==> config.mk <==
export PLATFORM = ihp-sg13g2
export DESIGN_NAME = percept_drv
export DESIGN_NICKNAME = d
export VERILOG_FILES = /design/src/rtl/percept_drv.sv
export SDC_FILE = /design/constraint.sdc
export NUM_CORES = 1
export LEC_CHECK = 0
export BUFFER_PORTS_ARGS = -buffer_cell sg13g2_buf_4
export CAP_MARGIN = 10
export CORE_ASPECT_RATIO = 1.2
export CORE_MARGIN = 22
export CORE_UTILIZATION = 55
export CTS_CLUSTER_SIZE = 6
export DETAILED_ROUTE_END_ITERATION = 10
export PLACE_DENSITY = 0.9
export SLEW_MARGIN = 20
export SYNTH_ARGS = -nofsm -noshare
export SYNTH_HDL_FRONTEND = slang
export SYNTH_SLANG_ARGS = --single-unit
==> constraint.sdc <==
create_clock -name clk -period 2.9 [get_ports clk]
set_input_delay 0.58 -clock clk [delete_from_list [all_inputs] [get_ports clk]]
set_output_delay 0.58 -clock clk [all_outputs]
set_load 0.02 [all_outputs]
==> src/rtl/percept_drv.sv <==
`default_nettype none
// ============================================================================
//  Module      : percept_drv
//  Description : Sequencer for a bit-serial perceptron cell. It accepts an
//                operand pair, shifts it serially into the cell, issues the
//                multiply and accumulate strobes, and on a "last" operand
//                serially reads out and clears the cell accumulator. The
//                assembled result is held for a valid/ready consumer.
//
//  Ports       : clk, rst              clock, synchronous active-high reset
//                op_valid/op_ready     operand handshake (ready only in IDLE)
//                op_a, op_b, op_last   operand pair and readout request
//                res_valid/res_ready   result handshake
//                res_data              accumulator readout, 4*SIZE bits
//                shift_in, shift_out,
//                mul, acc              cell command strobes (one-hot or zero)
//                cell_din              serial bit into the cell
//                cell_dout             serial bit out of the cell
//
//  Revision    : 1.0  initial release
// ============================================================================
module percept_drv #(
    parameter int SIZE = 32
) (
    input  logic                  clk,
    input  logic                  rst,
    input  logic                  op_valid,
    output logic                  op_ready,
    input  logic [SIZE-1:0]       op_a,
    input  logic [SIZE-1:0]       op_b,
    input  logic                  op_last,
    output logic                  res_valid,
    input  logic                  res_ready,
    output logic [4*SIZE-1:0]     res_data,
    output logic                  shift_in,
    output logic                  shift_out,
    output logic                  mul,
    output logic                  acc,
    output logic                  cell_din,
    input  logic                  cell_dout
);

    localparam int                C_CNT_W    = $clog2(4*SIZE);
    localparam logic [C_CNT_W-1:0] C_LOAD_END = C_CNT_W'(2*SIZE-1);
    localparam logic [C_CNT_W-1:0] C_READ_END = C_CNT_W'(4*SIZE-1);

    typedef enum logic [2:0] {
        S_IDLE  = 3'd0,
        S_LOAD  = 3'd1,
        S_MUL   = 3'd2,
        S_ACC   = 3'd3,
        S_READ  = 3'd4,
        S_DRAIN = 3'd5,
        S_RESP  = 3'd6
    } state_t;

    state_t                r_state;
    state_t                w_next_state;
    logic [C_CNT_W-1:0]    r_cnt;
    logic [2*SIZE-1:0]     r_sh;      // {op_b, op_a}; MSB is the next bit out
    logic                  r_last;
    logic                  r_cap;     // previous cycle was a shift_out cycle
    logic [4*SIZE-1:0]     r_res;
    logic                  w_op_fire;

    assign op_ready  = (r_state == S_IDLE);
    assign res_valid = (r_state == S_RESP);
    assign res_data  = r_res;
    assign w_op_fire = op_valid & op_ready;

    // Serial data is only driven while loading; zero otherwise.
    assign cell_din  = (r_state == S_LOAD) & r_sh[2*SIZE-1];

    // ------------------------------------------------------------------
    // Next-state and strobe decode
    // ------------------------------------------------------------------
    always_comb begin
        w_next_state = r_state;
        shift_in     = 1'b0;
        shift_out    = 1'b0;
        mul          = 1'b0;
        acc          = 1'b0;
        case (r_state)
            S_IDLE: begin
                if (op_valid) begin
                    w_next_state = S_LOAD;
                end
            end
            S_LOAD: begin
                shift_in = 1'b1;
                if (r_cnt == C_LOAD_END) begin
                    w_next_state = S_MUL;
                end
            end
            S_MUL: begin
                mul          = 1'b1;
                w_next_state = S_ACC;
            end
            S_ACC: begin
                acc          = 1'b1;
                w_next_state = r_last ? S_READ : S_IDLE;
            end
            S_READ: begin
                shift_out = 1'b1;
                if (r_cnt == C_READ_END) begin
                    w_next_state = S_DRAIN;
                end
            end
            S_DRAIN: begin
                w_next_state = S_RESP;
            end
            S_RESP: begin
                if (res_ready) begin
                    w_next_state = S_IDLE;
                end
            end
            default: begin
                w_next_state = S_IDLE;
            end
        endcase
    end

    // ------------------------------------------------------------------
    // State, counter and datapath registers
    // ------------------------------------------------------------------
    always_ff @(posedge clk) begin
        if (rst) begin
            r_state <= S_IDLE;
            r_cnt   <= '0;
            r_sh    <= '0;
            r_last  <= 1'b0;
            r_cap   <= 1'b0;
            r_res   <= '0;
        end else begin
            r_state <= w_next_state;

            // One counter serves both LOAD and READ; it wraps to zero at
            // the end of each phase and idles at zero elsewhere.
            if ((r_state == S_LOAD && r_cnt == C_LOAD_END) ||
                (r_state == S_READ && r_cnt == C_READ_END)) begin
                r_cnt <= '0;
            end else if (r_state == S_LOAD || r_state == S_READ) begin
                r_cnt <= r_cnt + 1'b1;
            end else begin
                r_cnt <= '0;
            end

            if (w_op_fire) begin
                r_sh   <= {op_b, op_a};
                r_last <= op_last;
            end else if (r_state == S_LOAD) begin
                r_sh   <= {r_sh[2*SIZE-2:0], 1'b0};
            end

            // The cell registers its output bit on each shift_out edge, so
            // the bit is valid one cycle later; capture lags READ by one.
            r_cap <= (r_state == S_READ);
            if (r_cap) begin
                r_res <= {r_res[4*SIZE-2:0], cell_dout};
            end
        end
    end

endmodule
`default_nettype wire

==> flow_summary.toml, run 1 <==
[status]
status = "complete, no violations"

[drt]
metal2_length_microns = 20200
route.metal4.wl_microns = 1030
drt_iter0_drc = 580
drtAntennaViolNets = 0
firstDrtPassIters = 5
drc = 0
wl_per_cell_microns = 25.5
viasPerCell = 5.54
vias = 7761
wl_microns = 35700
wl_metal3_microns = 14500

[yosys]
synth_top_flop_cell = "dfrbpq_1"
synth_seq_cells = 204
synth_area_leaders = "dfrbpq_1 60%, a21oi_1 11%, nand2_1 8.8%"
synth-seq-area-share_pct = 60.4
yosysMostFrequentCell = "dfrbpq_1"
synth_common_cells = "204 x dfrbpq_1, 200 x nand2_1, 194 x a21oi_1, 130 x nand2b_1, 64 x a22oi_1"
yosysTopAreaCellShare_pct = 60.4
netlist.top_cell.by_area = "dfrbpq_1"
yosys.cell_types.count = 28
ys_warn_count = 1
netlist_instances = 917
synth.avg_cell_area_sq_um = 18.0
synth_area_sq_mm = 0.0165

[finish]
diodes = 0
post-route-util_pct = 76.4
fillers = 1169
syn_to_final_growth_pct = 37.8
nNetsFinal = 1466
drive_gt1_share_pct = 18.5

[placed_design]
hpwl_microns = 26000
port_buffers = 204
routabilityCongestion = 0.568

[sta]
finClkSkew_ns = 0.00712
finalHoldViolCount = 0
finalCritPeriodShare_pct = 62.1
rsz0062_at_grt = "no"
fanout_violations = 0
layout_min_cycle_time_ns = 1.80
timing.slew.headroom_pct = 89.4
fmax_mhz = 556
setup_violations = 0
drv_slew = 0
tns_ns = 0
tightestPinTransition_ns = 0.265

[setup_path]
cpLargestDelayFamily = "simple AND/OR/NAND/NOR gates"
worstPathCellList = "buf_1 -> nand2b_1 -> nor2_1 -> buf_4"
path_buf_inv = 2
r2r_slack_ns = 1.33
end_kind = "primary output"
start_kind = "register"
critPathArrivalTime_ns = 1.22
critPathMaxFanout = 7
max_stage_delay_ns = 0.25
critical_path_class = "reg2out"
slowest_stage = "dfrbpq_1"
required_ns = 2.32

[clock_tree]
cts_buffers = 43
clkSinkCount = 204
cts_hold_buffers = 0
cts_resized = 0
post-cts-setup-buffers = 0
path_clk_slew_ns = 0.02
htree_levels = 3
cts_tree = "done"
cts.path.max_buffers = 3
clock_latency_ns = 0.30
clockRootBuffer = "buf_8"

[global_route]
grt_overflow_total = 0
antenna_found_initial = 0
grt_pass1_vias = 7849
grt_first_pass_wirelength_microns = 55700
grt_max_degree = 9
grt_usage_pct = 10.0

[floorplan]
ios = 205
start_util_pct = 55.4
fp.dieH_microns = 234
core_area_sq_mm = 0.0298
die_w_microns = 202
core.rowCount = 50
dieArea_sq_mm = 0.0473
tapCellCount = 0

[power_and_ir_drop]
power.density_mw_per_mm2 = 331
irDropWorstVdd_mv = 3.04
p_leak_nw = 631

[worst_hold_path]
hp-class = "reg2reg"

[flow_run]
cap_violations = 0
registers in the layout, summed over array words and instances, names as in the netlist:
register	flops
r_cnt	7
r_sh	64
r_cap	1
r_last	1
res_data	128
r_state	3
path summary, 6_finish.rpt:
kind                                  end  depth (start not counted)       start
worst min register to register   r_sh[41]                          2    r_sh[41]
worst min-delay path             r_sh[41]                          2    r_sh[41]
worst max register to register   r_sh[54]                          8  r_state[1]
worst max-delay path            shift_out                          4  r_state[2]
power breakdown:
part / total [W] / internal [W] / switching [W]
logic: 0.000389 / 0.000150 / 0.000239
clock network: 0.00315 / 0.00222 / 0.000935
registers: 0.00399 / 0.00395 / 0.0000420
total: 0.00754 / 0.00632 / 0.00122
worst reg2reg max path: stages, from the launching register on:
cell and delay [ns]:
dfrbpq_1 0.23, nor2_1 0.11, and2_1 0.19, buf_1 0.16, buf_1 0.17, buf_1 0.17, buf_1 0.19, a22oi_1 0.13
a21oi_1 0.09
kinds of logic (layout without fill, tap and decap cells):
| kind of cell | count (synthesis) | after routing | synth area share, % |
|---|---|---|---|
| AND/OR/NAND/NOR | 361 | 361 | 17.7 |
| buffers and inverters | 80 | 360 | 5.95 |
| other | 1 | 204 | 0.0439 |
| XOR/XNOR | 5 | 5 | 0.439 |
| AO/OA/AOI/OAI | 265 | 265 | 15.3 |
| multiplexers | 1 | 1 | 0.110 |
| flip-flops | 204 | 204 | 60.4 |
per-layer routing:
metal	global-route usage, %	up-vias	share of wire [%]
Metal3	14.0	199	41
Metal2	27.7	3541	57
Metal4	0.132	0	2.9
Metal1	-	4021	-
Metal5	0	-	0
cells in the final DEF, fill, tap and decap left out:
master and count:
buf_4 204, dfrbpq_1 204, tiehi 204, nand2_1 200, a21oi_1 194, nand2b_1 130
buf_1 104, a22oi_1 64, buf_16 40, nor2_1 9, buf_8 9, nor3_1 6
and2_1 6, o21ai_1 4, xor2_1 3, inv_1 2, a21oi_2 2, nand3b_1 2
nor4_1 2, nand3_1 2, xnor2_1 2, nor3_2 1, and4_2 1, mux2_1 1
or4_2 1, nor2b_1 1, a21o_1 1, buf_2 1
stage by stage:
step           worst slack (ns)  power, W  hold slack (ns)  std cells  area, sq um
6_report                   1.10   0.00754            0.295       1400        22800
5_1_grt                   0.997   0.00772            0.310       1400        22800
4_1_cts                    1.11   0.00755            0.294       1400        22800
3_5_place_dp               1.16   0.00440            0.288       1351        20800
3_3_place_gp               1.20   0.00438            0.286       1351        20800
2_1_floorplan              1.51   0.00435            0.277       1120        18000
area by class of cell:
cell class / instances / area [sq um] / area share, %
Timing Repair Buffer: 309 / 3720 / 16.3
Multi-Input combinational cell: 632 / 5550 / 24.4
Inverter: 2 / 10.9 / 0.0478
Tie cell: 204 / 1480 / 6.50
Clock buffer: 49 / 2030 / 8.89
Sequential cell: 204 / 9990 / 43.8
(Power assumes the default switching activity.)
==> run 2: changes to the inputs <==
--- a/config.mk
+++ b/config.mk
@@ -9,10 +9,10 @@
 export CAP_MARGIN = 10
 export CORE_ASPECT_RATIO = 1.2
 export CORE_MARGIN = 22
-export CORE_UTILIZATION = 55
+export CORE_UTILIZATION = 50
 export CTS_CLUSTER_SIZE = 6
 export DETAILED_ROUTE_END_ITERATION = 10
-export PLACE_DENSITY = 0.9
+export PLACE_DENSITY = 0.87
 export SLEW_MARGIN = 20
 export SYNTH_ARGS = -nofsm -noshare
 export SYNTH_HDL_FRONTEND = slang
==> constraint.sdc (replaced) <==
create_clock -name clk -period 1.57 [get_ports clk]
set_input_delay 0.314 -clock clk [delete_from_list [all_inputs] [get_ports clk]]
set_output_delay 0.314 -clock clk [all_outputs]
set_load 0.02 [all_outputs]
==> run 2 against run 1 <==
First-iteration DRC count decreased by 10%. Critical path type unchanged. Flip-flop and latch count unchanged. Largest cell class unchanged. Via count increased by 2.1%.
==> flow_summary.toml, run 2 (synthesis results as in run 1) <==
[clock_tree]
cts_tree = "done"
cts.path.max_buffers = 3
cts_buffers = 43
htree_levels = 3
cts_resized = 0
cts_hold_buffers = 0
clockRootBuffer = "buf_8"
post-cts-setup-buffers = 0
path_clk_slew_ns = 0.02
clkSinkCount = 204
clock_latency_ns = 0.30

[global_route]
grt_overflow_total = 0
antenna_found_initial = 0
grt_pass1_vias = 8129
grt_usage_pct = 9.73
grt_first_pass_wirelength_microns = 57800
grt_max_degree = 9

[floorplan]
fp.dieH_microns = 243
tapCellCount = 0
start_util_pct = 50.8
dieArea_sq_mm = 0.0511
core_area_sq_mm = 0.0326
ios = 205
die_w_microns = 210
core.rowCount = 52

[drt]
route.metal4.wl_microns = 955
drt_iter0_drc = 521
vias = 7921
firstDrtPassIters = 4
wl_microns = 37200
drc = 0
viasPerCell = 5.55
drtAntennaViolNets = 0
wl_per_cell_microns = 26.1
wl_metal3_microns = 15000
metal2_length_microns = 21200

[finish]
post-route-cell-area_sq_mm = 0.0230
seq_area_sq_mm = 0.00999
multi_input_area_sq_mm = 0.00557
syn_to_final_growth_pct = 39.3
largest_reg_flops = 128
final_cell_mix = "206 x buf_4, 204 x dfrbpq_1, 204 x tiehi, 200 x nand2_1, 194 x a21oi_1"
drive_gt1_share_pct = 18.8
fillers = 1383
nNetsFinal = 1493
layout_commonest_cell = "buf_4"
diodes = 0

[sta]
finalHoldViolCount = 0
fanout_violations = 0
tns_ns = 0
setup_violations = 0
finalCritPeriodShare_pct = 90.1
timing.slew.headroom_pct = 92.6
finClkSkew_ns = 0.00716
tightestPinTransition_ns = 0.186
layout_min_cycle_time_ns = 1.41
drv_slew = 0
rsz0062_at_grt = "no"
fmax_mhz = 707

[worst_hold_path]
hp-class = "in2reg"

[flow_run]
cap_violations = 0

[placed_design]
hpwl_microns = 27500
port_buffers = 204
place_area_sq_mm = 0.0210
routabilityCongestion = 0.565

[setup_path]
worstPathCellList = "buf_1 -> inv_1 -> nor3_1 -> buf_4"
critPathMaxFanout = 7
required_ns = 1.26
end_kind = "primary output"
critPathArrivalTime_ns = 1.10
max_stage_delay_ns = 0.21
start_kind = "register"
cpLargestDelayFamily = "buffers and inverters"
slowest_stage = "dfrbpq_1"
critical_path_class = "reg2out"
path_buf_inv = 3

[power_and_ir_drop]
power.density_mw_per_mm2 = 606
p_leak_nw = 786
irDropWorstVdd_mv = 14.3

[status]
status = "complete, no violations"
-- run 2: changes by cell type in the layout (fill, tap and decap cells not counted), sizes merged --
cell  before  now
buf      358  385
-- run 2: worst paths after layout --
| path | startpoint | endpoint | slack, ns | cells after the start |
|---|---|---|---|---|
| min | cell_dout | res_data[0] | 0.21 | 3 |
| min reg2reg | r_sh[52] | r_sh[52] | 0.30 | 2 |
| max reg2reg | r_state[0] | r_sh[0] | 0.31 | 6 |
| max | r_state[1] | mul | 0.16 | 4 |
-- run 2: area by class of cell --
type / count / area share, %
clock buffer: 49 / 8.80
tie: 204 / 6.43
timing repair buffer: 336 / 17.2
multi-input combinational: 632 / 24.2
sequential: 204 / 43.4
inverter: 2 / 0.0473
-- run 2: metrics by stage --
step,util (%),power (W),instances,hold slack [ns],worst slack [ns]
4_1_cts,70.7,0.0140,1427,0.188,0.0578
2_1_floorplan,-,0.00803,1120,0.277,0.445
3_5_place_dp,64.5,0.00817,1378,0.288,0.344
3_3_place_gp,64.5,0.00813,1378,0.285,0.383
6_report,70.8,0.0140,1427,0.210,0.155
5_1_grt,70.8,0.0143,1427,0.177,0.0367
-- run 2: layer usage --
metal   part of all wire (%)  track usage (%)  vias to the layer above
Metal1                     -                -                     4074
Metal2                    57             26.7                     3662
Metal3                    40             13.7                      185
Metal4                   2.6            0.238                        0
Metal5                     0                0                        -
-- run 2: worst reg2reg max path, delay by kind of cell (launching register included) --
kind                   cells  stage delay (ns)
AO/OA/AOI/OAI              1             0.12
buffers and inverters      2             0.30
flip-flops                 1             0.24
AND/OR/NAND/NOR            3             0.45
-- run 2: power breakdown --
part	switching [W]	total (W)	internal, W
Combinational	0.000472	0.000773	0.000301
Clock	0.00172	0.00582	0.00410
Sequential	0.0000772	0.00738	0.00730
Total	0.00227	0.0140	0.0117
==> run 3: changes to the inputs <==
--- a/config.mk
+++ b/config.mk
@@ -7,12 +7,14 @@
 export LEC_CHECK = 0
 export BUFFER_PORTS_ARGS = -buffer_cell sg13g2_buf_4
 export CAP_MARGIN = 10
+export CELL_PAD_IN_SITES_DETAIL_PLACEMENT = 0
+export CELL_PAD_IN_SITES_GLOBAL_PLACEMENT = 2
 export CORE_ASPECT_RATIO = 1.2
 export CORE_MARGIN = 22
-export CORE_UTILIZATION = 50
+export CORE_UTILIZATION = 33
 export CTS_CLUSTER_SIZE = 6
 export DETAILED_ROUTE_END_ITERATION = 10
-export PLACE_DENSITY = 0.87
+export PLACE_DENSITY = 0.85
 export SLEW_MARGIN = 20
 export SYNTH_ARGS = -nofsm -noshare
 export SYNTH_HDL_FRONTEND = slang
==> run 3 against run 2 <==
Setup slack improved by 0.0059 ns. Sequential share of layout area about the same. Register-to-register slack better by 0.02 ns. Routed wire length down 6.8%. Clock power increased by 0.9%. Via count decreased by 7.7%.
==> flow_summary.toml, run 3 (synthesis results as in run 1) <==
[global_route]
antenna_found_initial = 0
grt_overflow_total = 0
grt_max_degree = 9
grt_pass1_vias = 7805
grt_usage_pct = 6.42
grt_first_pass_wirelength_microns = 54100

[status]
status = "complete, no violations"

[floorplan]
tapCellCount = 0
start_util_pct = 33.5
die_w_microns = 248
ios = 205
core_area_sq_mm = 0.0494
core.rowCount = 64
dieArea_sq_mm = 0.0718
fp.dieH_microns = 289

[sta]
finClkSkew_ns = 0.00761
finalHoldViolCount = 0
layout_min_cycle_time_ns = 1.41
finalCritPeriodShare_pct = 89.8
postLayoutSetupSlackWorst_ns = 0.161
drv_slew = 0
fanout_violations = 0
holdWs_ns = 0.182
rsz0062_at_grt = "no"
setup_violations = 0
timing.slew.headroom_pct = 92.5
tightestPinTransition_ns = 0.188
fmax_mhz = 710
tns_ns = 0

[setup_path]
reg2reg_to = "r_sh[34]"
critPathCapture = "res_valid"
r2r_start = "r_state[2]"
crit_start = "r_state[0]"
worstRegToRegCells = 6
critical_path_class = "reg2out"
required_ns = 1.26
end_kind = "primary output"
critPathArrivalTime_ns = 1.10
critPathMaxFanout = 7
start_kind = "register"
r2r_slack_ns = 0.33

[drt]
wl_per_cell_microns = 24.4
firstDrtPassIters = 4
vias = 7312
drtAntennaViolNets = 0
viasPerCell = 5.15
wl_microns = 34700
drt_iter0_drc = 280
drc = 0

[power_and_ir_drop]
p_leak_nw = 1790
p_total_w = 0.0140
power.density_mw_per_mm2 = 607
irDropWorstVdd_mv = 10.6

[placed_design]
port_buffers = 204
place_area_sq_mm = 0.0210
hpwl_microns = 27000
place_ws_ns = 0.340
routabilityCongestion = 0.530

[clock_tree]
clock_latency_ns = 0.30
htree_levels = 3
clkSinkCount = 204
cts_tree = "done"
clockRootBuffer = "buf_8"
cts.path.max_buffers = 3
path_clk_slew_ns = 0.02
cts_buffers = 43

[finish]
multi_input_area_sq_mm = 0.00557
drive_gt1_share_pct = 19.2
post-route-cell-area_sq_mm = 0.0230
seq_area_sq_mm = 0.00999
fillers = 2919
syn_to_final_growth_pct = 39.1
diodes = 0
final_cell_mix = "204 x buf_4, 204 x dfrbpq_1, 204 x tiehi, 200 x nand2_1, 194 x a21oi_1"
largest_reg_flops = 128
nNetsFinal = 1486

[worst_hold_path]
hp-class = "in2reg"

[flow_run]
cap_violations = 0
run 3: critical path, stage by stage (launching register included):
cell and delay, ns:
dfrbpq_1 0.22, buf_1 0.14, nand2b_2 0.18, nor2_1 0.12, buf_4 0.13
run 3: worst min-delay path by stage:
stage                  start       end  cells after the start
detailed placement  r_sh[60]  r_sh[60]                      2
CTS                  op_last    r_last                      3
global route         op_last    r_last                      3
finish               op_last    r_last                      3
global placement    r_sh[32]  r_sh[32]                      2
floorplan           r_sh[63]  r_sh[63]                      2
run 3: stage by stage:
stage	instances	util (%)
after CTS	1420	46.6
after detailed placement	1371	42.5
after global placement	1370	42.5
after floorplan	1120	-
final	1420	46.6
after global routing	1420	46.6
run 3: cell type report:
type / count / share of cell area [%]
inverters: 2 / 0.0473
clock buffers: 49 / 8.81
multi-input cells: 632 / 24.2
tie cells: 204 / 6.43
flip-flops and latches: 204 / 43.4
repair buffers: 329 / 17.1
run 3: metal layers:
metal / GRT usage, % / wire length, microns / share of wire [%]
Metal5: 0 / 0 / 0
Metal4: 0 / 176 / 0.51
Metal3: 10.9 / 16600 / 48
Metal2: 15.2 / 17900 / 52
run 3: timing repair:
action,CTS,global route
gates resized for setup,0,2
hold buffers,0,0
setup buffers,0,0
endpoints found under the setup margin,0,3
run 3: where the power goes:
group	internal (W)	switching, W	total, W
Clock	0.00410	0.00177	0.00587
Combinational	0.000294	0.000441	0.000735
Sequential	0.00730	0.0000712	0.00737
